$ cat config.mk
export PLATFORM = ihp-sg13g2
export DESIGN_NAME = bit_block_generator
export DESIGN_NICKNAME = d
export VERILOG_FILES = /design/src/rtl/bit_block_generator.sv
export SDC_FILE = /design/constraint.sdc
export NUM_CORES = 1
export LEC_CHECK = 0
export ABC_CLOCK_PERIOD_IN_PS = 2200
export BUFFER_PORTS_ARGS = -buffer_cell sg13g2_buf_2
export CORE_ASPECT_RATIO = 1.4
export CORE_MARGIN = 20
export CORE_UTILIZATION = 55
export DETAILED_ROUTE_END_ITERATION = 8
export PLACE_DENSITY_LB_ADDON = 0.25
export RECOVER_POWER = 25
export SYNTH_ARGS = -nofsm -noshare
export SYNTH_HDL_FRONTEND = slang
export SYNTH_SLANG_ARGS = --single-unit
$ cat constraint.sdc
create_clock -name clk -period 2.2 [get_ports clk]
set_input_delay 0.44 -clock clk [delete_from_list [all_inputs] [get_ports clk]]
set_output_delay 0.44 -clock clk [all_outputs]
set_load 0.1 [all_outputs]
$ cat src/rtl/bit_block_generator.sv
// rtl/bit_block_generator.sv - serial generator of a 32-bit word holding blocks of consecutive 1s
// One bit per clock, LSB first; reports the finished word with a one-cycle strobe and its block count.
module bit_block_generator #(
  parameter int FF_DLY = 1
) (
  input  logic        clk,
  input  logic        rst_n,
  input  logic        req,
  input  logic [4:0]  start_ofs,
  input  logic [4:0]  blk_num,
  input  logic [4:0]  blk_len,
  input  logic [4:0]  gap_len,
  output logic        busy,
  output logic [31:0] data,
  output logic        data_enb,
  output logic [4:0]  blk_made
);

  typedef enum logic [2:0] {IDLE, OFFS, ONES, GAP, FILL} state_t;

  state_t      state, state_nxt;
  logic [4:0]  bit_idx, bit_idx_nxt;
  logic [4:0]  seg_cnt, seg_cnt_nxt;
  logic [4:0]  blocks_left, blocks_left_nxt;
  logic [4:0]  made, made_nxt;
  logic [4:0]  ofs_q, ofs_nxt;
  logic [4:0]  len_q, len_nxt;
  logic [4:0]  gap_q, gap_nxt;
  logic [31:0] shreg, shreg_nxt;
  logic [31:0] data_nxt;
  logic        enb_nxt;
  logic [4:0]  blk_made_nxt;
  logic        bit_val;
  logic        first_bit;

  logic ff_dly_unused;
  assign ff_dly_unused = (FF_DLY != 0);

  assign busy      = (state != IDLE);
  assign bit_val   = (state == ONES);
  assign first_bit = (state == ONES) && (seg_cnt == 5'd0);

  always_comb begin
    state_nxt       = state;
    bit_idx_nxt     = bit_idx;
    seg_cnt_nxt     = seg_cnt;
    blocks_left_nxt = blocks_left;
    made_nxt        = made;
    ofs_nxt         = ofs_q;
    len_nxt         = len_q;
    gap_nxt         = gap_q;
    shreg_nxt       = shreg;
    data_nxt        = data;
    blk_made_nxt    = blk_made;
    enb_nxt         = 1'b0;

    if (state == IDLE) begin
      if (req) begin
        ofs_nxt         = start_ofs;
        len_nxt         = blk_len;
        gap_nxt         = (gap_len == 5'd0) ? 5'd1 : gap_len;
        blocks_left_nxt = blk_num;
        made_nxt        = 5'd0;
        bit_idx_nxt     = 5'd0;
        seg_cnt_nxt     = 5'd0;
        shreg_nxt       = 32'd0;
        if (start_ofs != 5'd0)
          state_nxt = OFFS;
        else if (blk_num != 5'd0 && blk_len != 5'd0)
          state_nxt = ONES;
        else
          state_nxt = FILL;
      end
    end else begin
      shreg_nxt = {bit_val, shreg[31:1]};
      if (bit_idx == 5'd31) begin
        // A block whose first bit is bit 31 still counts.
        data_nxt     = shreg_nxt;
        blk_made_nxt = made + {4'd0, first_bit};
        enb_nxt      = 1'b1;
        state_nxt    = IDLE;
      end else begin
        bit_idx_nxt = bit_idx + 5'd1;
        seg_cnt_nxt = seg_cnt + 5'd1;
        case (state)
          OFFS: begin
            if (seg_cnt == ofs_q - 5'd1) begin
              seg_cnt_nxt = 5'd0;
              state_nxt   = (blocks_left != 5'd0 && len_q != 5'd0) ? ONES : FILL;
            end
          end
          ONES: begin
            if (first_bit)
              made_nxt = made + 5'd1;
            if (seg_cnt == len_q - 5'd1) begin
              seg_cnt_nxt     = 5'd0;
              blocks_left_nxt = blocks_left - 5'd1;
              state_nxt       = (blocks_left > 5'd1) ? GAP : FILL;
            end
          end
          GAP: begin
            if (seg_cnt == gap_q - 5'd1) begin
              seg_cnt_nxt = 5'd0;
              state_nxt   = ONES;
            end
          end
          default: seg_cnt_nxt = seg_cnt;
        endcase
      end
    end
  end

  always_ff @(posedge clk or negedge rst_n) begin
    if (!rst_n) begin
      state       <= IDLE;
      bit_idx     <= 5'd0;
      seg_cnt     <= 5'd0;
      blocks_left <= 5'd0;
      made        <= 5'd0;
      ofs_q       <= 5'd0;
      len_q       <= 5'd0;
      gap_q       <= 5'd0;
      shreg       <= 32'd0;
      data        <= 32'd0;
      data_enb    <= 1'b0;
      blk_made    <= 5'd0;
    end else begin
      state       <= state_nxt;
      bit_idx     <= bit_idx_nxt;
      seg_cnt     <= seg_cnt_nxt;
      blocks_left <= blocks_left_nxt;
      made        <= made_nxt;
      ofs_q       <= ofs_nxt;
      len_q       <= len_nxt;
      gap_q       <= gap_nxt;
      shreg       <= shreg_nxt;
      data        <= data_nxt;
      data_enb    <= enb_nxt;
      blk_made    <= blk_made_nxt;
    end
  end

endmodule
== Yosys cells after proc, flatten, opt, wreduce, memory -nomap -nowiden ==
Index checks and enable logic that the tools add are counted.

* Bitwise logic cells: 1
* Eq/ne operators: 12
* Multiplexer cells: 34
* Reduce and logical (&&, ||, !) cells: 24
* Add/sub/neg operators: 8
* Order comparisons: 1

{| class="wikitable"
|+ Operators with widths
! operator !! number
|-
| $mux 5 || 18
|-
| $mux 32 || 2
|-
| $mux 3 || 10
|-
| $reduce_bool 5->1 || 6
|-
| $sub 5x1->5 const B || 4
|-
| $add 5x1->5 const B || 3
|-
| $eq 5x5->1 || 3
|-
| $pmux 5 s3 || 1
|-
| $logic_not 5->1 || 2
|-
| $pmux 3 s3 || 1
|-
| $ne 4x4->1 const B || 2
|-
| $reduce_and 4->1 || 2
|-
| $eq 3x2->1 const B || 2
|-
| $reduce_and 2->1 || 3
|-
| $reduce_bool 2->1 || 3
|-
| $add 5x1->5 || 1
|-
| $eq 5x5->1 const B || 1
|-
| $gt 5x1->1 const B || 1
|-
| $reduce_and 5->1 || 1
|-
| $ne 2x2->1 const B || 2
|-
| $ne 4x1->1 const B || 1
|-
| $reduce_bool 4->1 || 1
|-
| $eq 3x1->1 const B || 1
|-
| $logic_and 1x1->1 || 3
|-
| other kinds (5) || 6
|}

* Logic and storage cells: 92
* Output and inout bits: 39
* Flip-flop bits (word level): 108
* Input port bits: 23

== Longest topological paths before layout ==
Gate-level depths: netlist (run 1).

* Depth after elaboration: 7
* Mapped depth: 10
* Mapped depth without buffers: 7

== Worst setup path before layout (run 1) ==
No wires, ideal clock.

* Path type: register to output
* From: reg state[0]
* To: out busy
* Required time: 1.760 ns
* Arrival: 0.936 ns
* Path slack: 0.824 ns
* Path buffers: 4
* Stages on the path, launching flop included: 7
* Path through: dfrbpq_1 buf_4 nor3_2 inv_4 buf_2 buf_2 buf_2

* Word-level cells in the longest chain between the ends: 1

{| class="wikitable"
|+ RTL lines
! element !! RTL line !! text
|-
| from (decl) || 21 || <nowiki>state_t state, state_nxt;</nowiki>
|-
| from (signal assigned) || 128 || <nowiki>state <= state_nxt;</nowiki>
|-
| $reduce_bool 3->1 || 39 || <nowiki>assign busy = (state != IDLE);</nowiki>
|-
| to (decl) || 13 || <nowiki>output logic busy,</nowiki>
|}

Every way passes these cells.

== Worst setup path in the final report (run 1) ==
Same ends and word-level chain as after synthesis.

==> run summary, run 1 <==
• number of sinks on the clock net: 107
• final WL: 16.42 mm
• wire length of the first global-routing pass: 26.42 mm
• drt initial violations: 267
• ANT nets after route: 0
• share of final-layout standard cells stronger than drive strength 1: 13.66%
• number of synthesized register bits: 107
• clock tree from TritonCTS: built
• PnR worst setup slack: 0.5050 ns
• post-detailed-placement half-perimeter wirelength: 12.89 mm
• sequential cell area fraction in the yosys report: 53.15%
• starting utilization of the core area: 56.42%
• kind of start point of the critical path: flip-flop
• Ant. Diodes: 0
• Clock Skew: 0.005288 ns
• WP data arrival: 1.25 ns
• number of antenna violations at the first check in global routing: 0
• path type of the worst min-delay path: reg2reg
• peak clock frequency supported by timing: 590.0 MHz
• RSZ-0062 raised after global routing: no
• Overall Global Routing Usage: 7.535%
• maximum capacitance violations: 0
• number of detailed-routing iterations run before antenna repair: 4
• total die area: 0.03040 mm²
• average wire per cell in the routed design: 25.77 µm
• fill count: 846
• most frequent cells in the layout: dfrbpq_1 (107), nand2_1 (94), o21ai_1 (67), buf_2 (61), buf_1 (54)
• Worst slew margin: 83.91%
• number of instances resized during post-cts repair: 0
• clock edge transition at the registers on the reported setup and hold paths: 0.03 ns
• multi-input combinational cell area: 0.004004 mm²
• Period Utilization, post-route: 77.04%
• Std-Cell Core Area: 0.01748 mm²
• number of placement rows: 41
• floorplan die width: 153.2 µm
• average via count per standard cell: 6.425
• I/O pins: 62
• run status: complete, but fails checks
• leading register cell type out of synthesis: dfrbpq_1
• number of max-slew violations in the final report: 0
• Critical Setup Path Class: reg2out
• post-layout min period: 1.695 ns
• layout overhead on the synthesized area: 12.25%
• tap cells: 0
• number of endpoints with negative hold slack in the final report: 0
• Worst EP required: 1.76 ns
• Port Buf Inserts: 61
• Worst Max-Slew Pin Slew: 0.4035 ns
• YS warnings: 1
• cell count after placement: 615
• largest fanout of any net on the critical path: 8
• gate count after technology mapping: 545
• Die Height: 198.5 µm
• via count of the first global-routing pass: 4059
• number of unique standard cell types used by synthesis: 34
• leakage power summed over all cells: 473.6 nW
• number of vias after detailed routing: 4093
• Setup Viol. Count Final: 0
• Cell Count, Final, Fillers Out: 637
• routability congestion estimate: 0.5020
• DRC errors left: 0
• Syn Std Cell Area: 0.009863 mm²
• nets@finish: 657
• failing checks: max-fanout violations
• kind of capture point of the worst setup path: output pin
• most common library cell in the layout ignoring fill and taps: dfrbpq_1
• total CTS buffers: 17
• sum of negative setup slack: 0 ns
• total global routing overflow: 0
• clock latency reported for the late side of the worst-skew pair: 0.30 ns
• total setup buffers inserted after CTS: 0
• Worst Setup Slack post-DPL: 0.5793 ns
• mean area per synthesized cell: 18.10 µm²
• cell area power density: 757.5 mW/mm²
• hold-fix buffer count after cts: 0
• largest net degree at the start of global routing: 17
• total nets after synthesis: 568
• peak ir drop on the vdd network: 10.13 mV
• max-fanout violation count: 1
• Clock Tree Buf Depth: 2
• CTS root buffer: buf_8
• area taken by flip-flops and latches: 0.005242 mm²
• count of H-tree levels built during CTS: 4
==> worst max-delay path: stages, from the launching register on <==
cell and delay (ns):
dfrbpq_1 0.26, nor3_2 0.25, inv_4 0.05, buf_1 0.15, buf_2 0.24
==> area by class of cell <==
type                       instances  share of cell area [%]
sequential                       107                   47.34
multi-input combinational        375                   36.17
clock inverter                     5                  0.2458
timing repair buffer             115                   8.538
inverter                          18                  0.9341
clock buffer                      17                   6.768
==> state kept, by name, summed over array words and instances, names as in the netlist <==
| register | count |
|---|---|
| bit_idx | 5 |
| blk_made | 5 |
| blocks_left | 5 |
| data | 32 |
| data_enb | 1 |
| gap_q | 5 |
| len_q | 5 |
| made | 5 |
| ofs_q | 5 |
| seg_cnt | 5 |
| shreg | 31 |
| state | 3 |
==> worst paths after layout <==
| path | startpoint | end | slack (ns) | cells after the start |
|---|---|---|---|---|
| setup / recovery | state[0]$_DFFE_PN0P_ | busy | 0.51 | 4 |
| hold / removal | blk_made[3]$_DFFE_PN0P_ | blk_made[3]$_DFFE_PN0P_ | 0.28 | 2 |
| setup reg to reg | len_q[0]$_DFFE_PN0P_ | seg_cnt[3]$_DFFE_PN0P_ | 0.55 | 6 |
| hold reg to reg | blk_made[3]$_DFFE_PN0P_ | blk_made[3]$_DFFE_PN0P_ | 0.28 | 2 |
| max in group asynchronous | rst_n | data[6]$_DFFE_PN0P_ | 1.14 | 4 |
| min in group asynchronous | rst_n | data[28]$_DFFE_PN0P_ | 0.43 | 1 |
==> synthesized netlist by cell type, drive strengths merged, types with 11 or more instances <==
library cell / instances / area (µm²)
a21oi: 14 / 127.0
buf: 45 / 513.5
dfrbpq: 107 / 5242
inv: 18 / 103.4
mux2: 47 / 852.8
nand2: 94 / 682.2
nand3: 13 / 117.9
nor2: 15 / 119.8
nor2b: 11 / 99.79
nor4: 14 / 196.0
o21ai: 67 / 607.8
==> routing by layer <==
metal	vias up	track usage (%)	wire length [µm]
Metal1	2156	-	-
Metal2	1848	21.54	9656
Metal3	89	10.09	6290
Metal4	0	0	469
Metal5	-	0	0
==> logic make-up (layout without fill, tap and decap cells) <==
group | after synthesis | count (layout) | share of synthesized area (%)
multiplexers | 47 | 47 | 8.646
flip-flops | 107 | 107 | 53.15
buffers and inverters | 63 | 155 | 6.255
XOR/XNOR | 18 | 18 | 2.649
AND/OR/NAND/NOR | 205 | 205 | 18.82
AO/OA/AOI/OAI | 105 | 105 | 10.48
==> through the flow <==
stage	util, %	cell area (µm²)	hold WS (ns)	power [W]
6_report	63.33	11070	0.2831	0.008387
5_1_grt	63.33	11070	0.2978	0.008752
4_1_cts	63.35	11080	0.2857	0.008431
3_5_place_dp	58.91	10300	0.2763	0.006776
3_3_place_gp	58.91	10300	0.2723	0.006693
2_1_floorplan	-	9863	0.2647	0.006291
==> where the power goes <==
part	total (W)	internal, W	switching (W)
sequential	0.00412	0.00369	0.000425
clock	0.00164	0.00109	0.000544
combinational	0.00263	0.000880	0.00175
Note: power is estimated with default switching activity, not from simulation.
==> run 2, diff against run 1 <==
- ABC_CLOCK_PERIOD_IN_PS: 2200 -> 1700
- clock period: 2.2 -> 1.7 ns (I/O delays scaled with it)
==> run 2 against run 1 <==
  * The run still ends with max-fanout violations unresolved
  * Hold slack got worse by 0.063 ns
  * Clock-buffer cell count unchanged
  * Die area unchanged
  * Combinational power increased by 30%
  * First-iteration DRC count decreased by 17%
  * Total power increased by 30%
  * Cell area increased by 0.64%
  * Clock skew increased by 0.0095 ns
  * Largest power group unchanged
==> run summary, run 2 (synthesis gave the netlist of run 1 again) <==
• number of antenna violations at the first check in global routing: 0, unchanged
• Worst EP required: 1.89 ns, was 1.76 ns
• cell count after placement: 622, was 615
• total CTS buffers: 17, unchanged
• post-detailed-placement half-perimeter wirelength: 12.96 mm, was 12.89 mm
• Clock Skew: 0.01477 ns, was 0.005288 ns
• average via count per standard cell: 6.396, was 6.425
• failing checks: max-fanout violations, unchanged
• final instance area: 0.01114 mm², was 0.01107 mm²
• internal power: 0.007351 W, was 0.005669 W
• CTS root buffer: buf_8, unchanged
• number of instances resized during post-cts repair: 0, unchanged
• count of H-tree levels built during CTS: 4, unchanged
• Setup Viol. Count Final: 0, unchanged
• clock edge transition at the registers on the reported setup and hold paths: 0.03 ns, about the same
• largest net degree at the start of global routing: 17, unchanged
• drt initial violations: 221, was 267
• layout overhead on the synthesized area: 12.97%, was 12.25%
• most frequent cells in the layout: dfrbpq_1 (107), nand2_1 (94), o21ai_1 (67), buf_2 (63), buf_1 (58), was dfrbpq_1 (107), nand2_1 (94), o21ai_1 (67), buf_2 (61), buf_1 (54)
• peak ir drop on the vdd network: 7.809 mV, was 10.13 mV
• post-detailed-placement cell area: 0.01037 mm², was 0.01030 mm²
• DRC errors left: 0, unchanged
• net switching power: 0.003512 W, was 0.002718 W
• I/O pins: 62, unchanged
• Critical Setup Path Class: reg2reg, was reg2out
• Std-Cell Core Area: 0.01748 mm², unchanged
• part of the power in the clock network: 19.5%, about the same
• Cell Count, Final, Fillers Out: 644, was 637
• sequential power share: 49.2%, was 49.1%
• tap cells: 0, unchanged
• Finished Core Util: 63.74%, was 63.33%
• Port Buf Inserts: 61, unchanged
• beginning of the worst hold path: blk_len[4], was blk_made[3]$_DFFE_PN0P_
• Comb pwr share: 31.4%, was 31.3%
• Period Utilization, post-route: 88.98%
• number of placement rows: 41, unchanged
• sum of negative setup slack: 0 ns, unchanged
• startpoint of the most critical register-to-register path: len_q[2]$_DFFE_PN0P_, was len_q[0]$_DFFE_PN0P_
• registers with the highest flip-flop counts: data x32, shreg x31, unchanged
• clock tree from TritonCTS: built, unchanged
• number of max-slew violations in the final report: 0, unchanged
• Overall Global Routing Usage: 7.623%, was 7.535%
• RSZ-0062 raised after global routing: no, unchanged
• ANT nets after route: 0, unchanged
• largest fanout of any net on the critical path: 6, was 8
• number of endpoints with negative hold slack in the final report: 0, unchanged
• Min-Delay Endpoint: len_q[4]$_DFFE_PN0P_, was blk_made[3]$_DFFE_PN0P_
• share of final-layout standard cells stronger than drive strength 1: 13.98%, was 13.66%
• number of detailed-routing iterations run before antenna repair: 5, was 4
• Clock Tree Buf Depth: 2, unchanged
• Ant. Diodes: 0, unchanged
• post-layout min period: 1.513 ns
• cell area power density: 975.0 mW/mm², was 757.5 mW/mm²
• switching part of the total power: 32.33%, was 32.40%
• number of flip-flops in the largest register: 32, unchanged
• clock latency reported for the late side of the worst-skew pair: 0.30 ns, about the same
• Biggest register: data, unchanged
• maximum capacitance violations: 0, unchanged
• peak clock frequency supported by timing: 661.1 MHz
• kind of start point of the critical path: flip-flop, unchanged
• number of sinks on the clock net: 107, unchanged
• final WL: 16.50 mm, was 16.42 mm
• starting utilization of the core area: 56.42%, unchanged
• total setup buffers inserted after CTS: 0, unchanged
• WP data arrival: 1.70 ns, was 1.25 ns
• Crit Reg-Reg Endpoint: seg_cnt[3]$_DFFE_PN0P_, unchanged
• max-fanout violation count: 1, unchanged
• leakage power summed over all cells: 473.8 nW, was 473.6 nW
• Worst Max-Slew Pin Slew: 0.3206 ns, was 0.4035 ns
• most common library cell in the layout ignoring fill and taps: dfrbpq_1, unchanged
• routability congestion estimate: 0.4990, was 0.5020
• path type of the worst min-delay path: in2reg, was reg2reg
• Worst slew margin: 87.21%, was 83.91%
• number of vias after detailed routing: 4119, was 4093
• R2R cell count: 6, unchanged
• hold-fix buffer count after cts: 0, unchanged
• kind of capture point of the worst setup path: flip-flop, was output pin
• run status: complete, but fails checks, unchanged
• hold depth: 3, was 2
• final worst hold slack: 0.2197 ns, was 0.2831 ns
• average wire per cell in the routed design: 25.62 µm, was 25.77 µm
• floorplan die width: 153.2 µm, unchanged
• total die area: 0.03040 mm², unchanged
• wire length of the first global-routing pass: 26.59 mm, was 26.42 mm
• total global routing overflow: 0, unchanged
• R2R setup slack: 0.19 ns, was 0.55 ns
• nets@finish: 664, was 657
• Die Height: 198.5 µm, unchanged
• via count of the first global-routing pass: 4000, was 4059
run 2: cell count changes in the layout (fill, tap and decap cells not counted), sizes merged:
cell	previous run	this run
buf	132	139
run 2: power groups by stage:
stage	Clock (W)	Combinational (W)	Sequential, W
floorplan	0	0.00191	0.00623
global placement	0	0.00335	0.00534
detailed placement	0	0.00340	0.00539
CTS	0.00215	0.00342	0.00536
global route	0.00224	0.00368	0.00544
finish	0.00212	0.00341	0.00534
run 2: metal layers:
metal   share of wire [%]  wire, µm  vias up  track usage, %
Metal1                  -         -     2163               -
Metal2                 59      9803     1821           22.22
Metal3                 36      5986      135           9.886
Metal4                4.3       707        0               0
Metal5                  0         0        -               0
run 2: worst max-delay path: stages, from the launching register on:
cell and delay [ns]:
dfrbpq_1 0.28, xnor2_1 0.17, nor4_2 0.14, a221oi_1 0.11, a221oi_1 0.34, nand4_1 0.24, and3_1 0.13
run 2: worst max path at each step:
stage,from,slack (ns),cells after the start,endpoint
6_report,len_q[2]$_DFFE_PN0P_,0.19,6,seg_cnt[3]$_DFFE_PN0P_
2_1_floorplan,state[0]$_DFFE_PN0P_,0.42,6,busy
3_3_place_gp,len_q[2]$_DFFE_PN0P_,0.22,6,seg_cnt[3]$_DFFE_PN0P_
3_5_place_dp,len_q[2]$_DFFE_PN0P_,0.15,6,seg_cnt[3]$_DFFE_PN0P_
4_1_cts,len_q[2]$_DFFE_PN0P_,0.17,6,seg_cnt[3]$_DFFE_PN0P_
5_1_grt,len_q[2]$_DFFE_PN0P_,0.06,6,seg_cnt[3]$_DFFE_PN0P_
run 2: cell type report:
type / count / area, µm²
clock buffers: 17 / 749.3
clock inverters: 5 / 27.22
fillers: 838 / 6340
inverters: 18 / 103.4
multi-input cells: 375 / 4004
flip-flops and latches: 107 / 5242
repair buffers: 122 / 1016
run 2: metrics by stage:
step           setup slack [ns]  total power (W)
2_1_floorplan            0.4238         0.008141
3_3_place_gp             0.2248         0.008691
3_5_place_dp             0.1501         0.008789
4_1_cts                  0.1655          0.01093
5_1_grt                 0.06362          0.01136
6_report                 0.1873          0.01086
==> run 3, diff against run 2 <==
- CELL_PAD_IN_SITES_DETAIL_PLACEMENT: not set -> 1
- CELL_PAD_IN_SITES_GLOBAL_PLACEMENT: not set -> 2
- CORE_UTILIZATION: 55 -> 40
==> run 3 against run 2 <==
  * The run still ends with max-fanout violations unresolved
  * Via count is 0.24% higher
  * Global-route usage is 0.98 points lower
  * Final cell count increased by 0.16%
  * Register-to-register slack worse by 0.07 ns
  * Combinational power is 1% higher
  * Worst setup slack worse by 0.069 ns
  * Sequential power about the same
  * Utilization is 17 points lower
  * Hold slack better by 0.0048 ns
  * Clock power barely moved
  * Routed wire length up 14%
==> run summary, run 3 (synthesis gave the netlist of run 1 again) <==
• clock edge transition at the registers on the reported setup and hold paths: 0.03 ns, about the same
• switching part of the total power: 32.87%, was 32.33%
• clock tree from TritonCTS: built, unchanged
• post-detailed-placement cell area: 0.01036 mm², was 0.01037 mm²
• floorplan die width: 172.7 µm, was 153.2 µm
• DRC errors left: 0, unchanged
• registers with the highest flip-flop counts: data x32, shreg x31, unchanged
• max-fanout violation count: 1, unchanged
• number of instances resized during post-cts repair: 0, unchanged
• multi-input combinational cell area: 0.004004 mm², unchanged
• WP data arrival: 1.75 ns, was 1.70 ns
• Cell Count, Final, Fillers Out: 645, was 644
• number of detailed-routing iterations run before antenna repair: 4, was 5
• count of H-tree levels built during CTS: 4, unchanged
• final instance area: 0.01113 mm², was 0.01114 mm²
• Metal3 WL post-DR: 7.131 mm, was 5.986 mm
• total die area: 0.03900 mm², was 0.03040 mm²
• hold depth: 3, unchanged
• nets@finish: 665, was 664
• leakage power summed over all cells: 806.9 nW, was 473.8 nW
• Most Frequent Cell on Critical Path: o21ai_1, was a221oi_1
• routed wl Metal4: 248 µm, was 707 µm
• cell type group with the largest total delay on the critical path: simple AND/OR/NAND/NOR gates, unchanged
• fill count: 1623, was 838
• ANT nets after route: 0, unchanged
• number of vias after detailed routing: 4129, was 4119
• beginning of the worst hold path: blk_len[4], unchanged
• total global routing overflow: 0, unchanged
• Worst slew margin: 86.41%, was 87.21%
• net switching power: 0.003598 W, was 0.003512 W
• cell chain of the critical path: buf_1 > or4_1 > nor4_2 > nand3_1 > a21oi_1 > o21ai_1 > o21ai_1, was xnor2_1 > nor4_2 > a221oi_1 > a221oi_1 > nand4_1 > and3_1
• most common library cell in the layout ignoring fill and taps: dfrbpq_1, unchanged
• Critical Setup Path Class: reg2reg, unchanged
• sequential power share: 48.9%, was 49.2%
• internal power: 0.007347 W, was 0.007351 W
• wire length of the first global-routing pass: 29.75 mm, was 26.59 mm
• Ant. Diodes: 0, unchanged
• via count of the first global-routing pass: 4267, was 4000
• Setup Viol. Count Final: 0, unchanged
• Overall Global Routing Usage: 6.643%, was 7.623%
• clock latency reported for the late side of the worst-skew pair: 0.30 ns, about the same
• number of flip-flops in the largest register: 32, unchanged
• layout overhead on the synthesized area: 12.88%, was 12.97%
• failing checks: max-fanout violations, unchanged
• cell count after placement: 623, was 622
• path type of the worst min-delay path: in2reg, unchanged
• sum of negative setup slack: 0 ns, unchanged
• Std-Cell Core Area: 0.02404 mm², was 0.01748 mm²
• Port Buf Inserts: 61, unchanged
• starting utilization of the core area: 41.03%, was 56.42%
• number of buffers and inverters on the critical path: 1, was 0
• R2R cell count: 7, was 6
• cell area power density: 983.2 mW/mm², was 975.0 mW/mm²
• Worst Max-Slew Pin Slew: 0.3407 ns, was 0.3206 ns
• kind of start point of the critical path: flip-flop, unchanged
• Biggest register: data, unchanged
• I/O pins: 62, unchanged
• hold-fix buffer count after cts: 0, unchanged
• number of antenna violations at the first check in global routing: 0, unchanged
• largest fanout of any net on the critical path: 8, was 6
• maximum single-stage delay on the critical path: 0.31 ns, was 0.34 ns
• Comb pwr share: 31.5%, was 31.4%
• run status: complete, but fails checks, unchanged
• kind of capture point of the worst setup path: flip-flop, unchanged
• share of final-layout standard cells stronger than drive strength 1: 13.80%, was 13.98%
• RSZ-0062 raised after global routing: no, unchanged
• library cell contributing the largest single delay on the critical path: nand3_1, was a221oi_1
• drt initial violations: 194, was 221
• area taken by flip-flops and latches: 0.005242 mm², unchanged
• Min-Delay Endpoint: len_q[4]$_DFFE_PN0P_, unchanged
• average wire per cell in the routed design: 29.27 µm, was 25.62 µm
• total CTS buffers: 17, unchanged
• number of endpoints with negative hold slack in the final report: 0, unchanged
• post-layout min period: 1.581 ns, was 1.513 ns
• part of the power in the clock network: 19.6%, was 19.5%
• final WL: 18.88 mm, was 16.50 mm
• average via count per standard cell: 6.402, was 6.396
• Crit Reg-Reg Endpoint: made[4]$_DFFE_PN0P_, was seg_cnt[3]$_DFFE_PN0P_
• Clock Tree Buf Depth: 2, unchanged
• Clock Skew: 0.01573 ns, was 0.01477 ns
• total setup buffers inserted after CTS: 0, unchanged
• maximum capacitance violations: 0, unchanged
• post-detailed-placement half-perimeter wirelength: 14.60 mm, was 12.96 mm
• tap cells: 0, unchanged
• routability congestion estimate: 0.5040, was 0.4990
• depth of the critical timing path with buffers and inverters included: 7, was 6
• peak clock frequency supported by timing: 632.4 MHz, was 661.1 MHz
• WL Metal2: 11.50 mm, was 9.803 mm
• peak ir drop on the vdd network: 7.475 mV, was 7.809 mV
• largest net degree at the start of global routing: 17, unchanged
• Worst EP required: 1.87 ns, was 1.89 ns
• number of sinks on the clock net: 107, unchanged
• number of max-slew violations in the final report: 0, unchanged
• post-route total power: 0.01095 W, was 0.01086 W
• number of placement rows: 48, was 41
• startpoint of the most critical register-to-register path: seg_cnt[1]$_DFFE_PN0P_, was len_q[2]$_DFFE_PN0P_
• final worst hold slack: 0.2244 ns, was 0.2197 ns
• startpoint of the worst setup timing path: seg_cnt[1]$_DFFE_PN0P_, was len_q[2]$_DFFE_PN0P_
• Die Height: 225.8 µm, was 198.5 µm
• R2R setup slack: 0.12 ns, was 0.19 ns
• most frequent cells in the layout: dfrbpq_1 (107), nand2_1 (94), o21ai_1 (67), buf_2 (63), buf_1 (60), was dfrbpq_1 (107), nand2_1 (94), o21ai_1 (67), buf_2 (63), buf_1 (58)
• CTS root buffer: buf_8, unchanged
• Period Utilization, post-route: 93.02%, was 88.98%
run 3: worst max path at each step:
stage / endpoint / slack, ns
6_report: made[4]$_DFFE_PN0P_ / 0.12
5_1_grt: seg_cnt[3]$_DFFE_PN0P_ / 0.03
4_1_cts: made[4]$_DFFE_PN0P_ / 0.12
3_5_place_dp: made[4]$_DFFE_PN0P_ / 0.12
3_3_place_gp: seg_cnt[4]$_DFFE_PN0P_ / 0.20
2_1_floorplan: busy / 0.42
run 3: layout make-up:
type | count | area share (%)
clock inverters | 5 | 0.2445
repair buffers | 123 | 9.045
clock buffers | 17 | 6.731
flip-flops and latches | 107 | 47.08
inverters | 18 | 0.9289
multi-input cells | 375 | 35.97
run 3: tightest hold or removal path: stages:
cell,delay (ns)
buf_2,0.07
nand2_1,0.03
o21ai_1,0.04
run 3: power by group through the flow:
stage	logic (W)	clock network (W)	registers, W
after CTS	0.00348	0.00219	0.00538
after global routing	0.00373	0.00228	0.00548
final	0.00345	0.00214	0.00535
after global placement	0.00339	0	0.00537
after floorplan	0.00191	0	0.00623
after detailed placement	0.00346	0	0.00541
run 3: through the flow:
stage	util [%]	setup slack, ns
after detailed placement	43.09	0.1220
after floorplan	-	0.4238
final	46.32	0.1187
after global placement	43.09	0.1982
after CTS	46.32	0.1229
after global routing	46.32	0.03280
run 3: per-layer routing:
metal	GRT usage [%]	part of all wire [%]	vias to the layer above
Metal5	0	0	-
Metal3	9.063	38	63
Metal2	18.40	61	1897
Metal4	0.01137	1.3	0
Metal1	-	-	2169
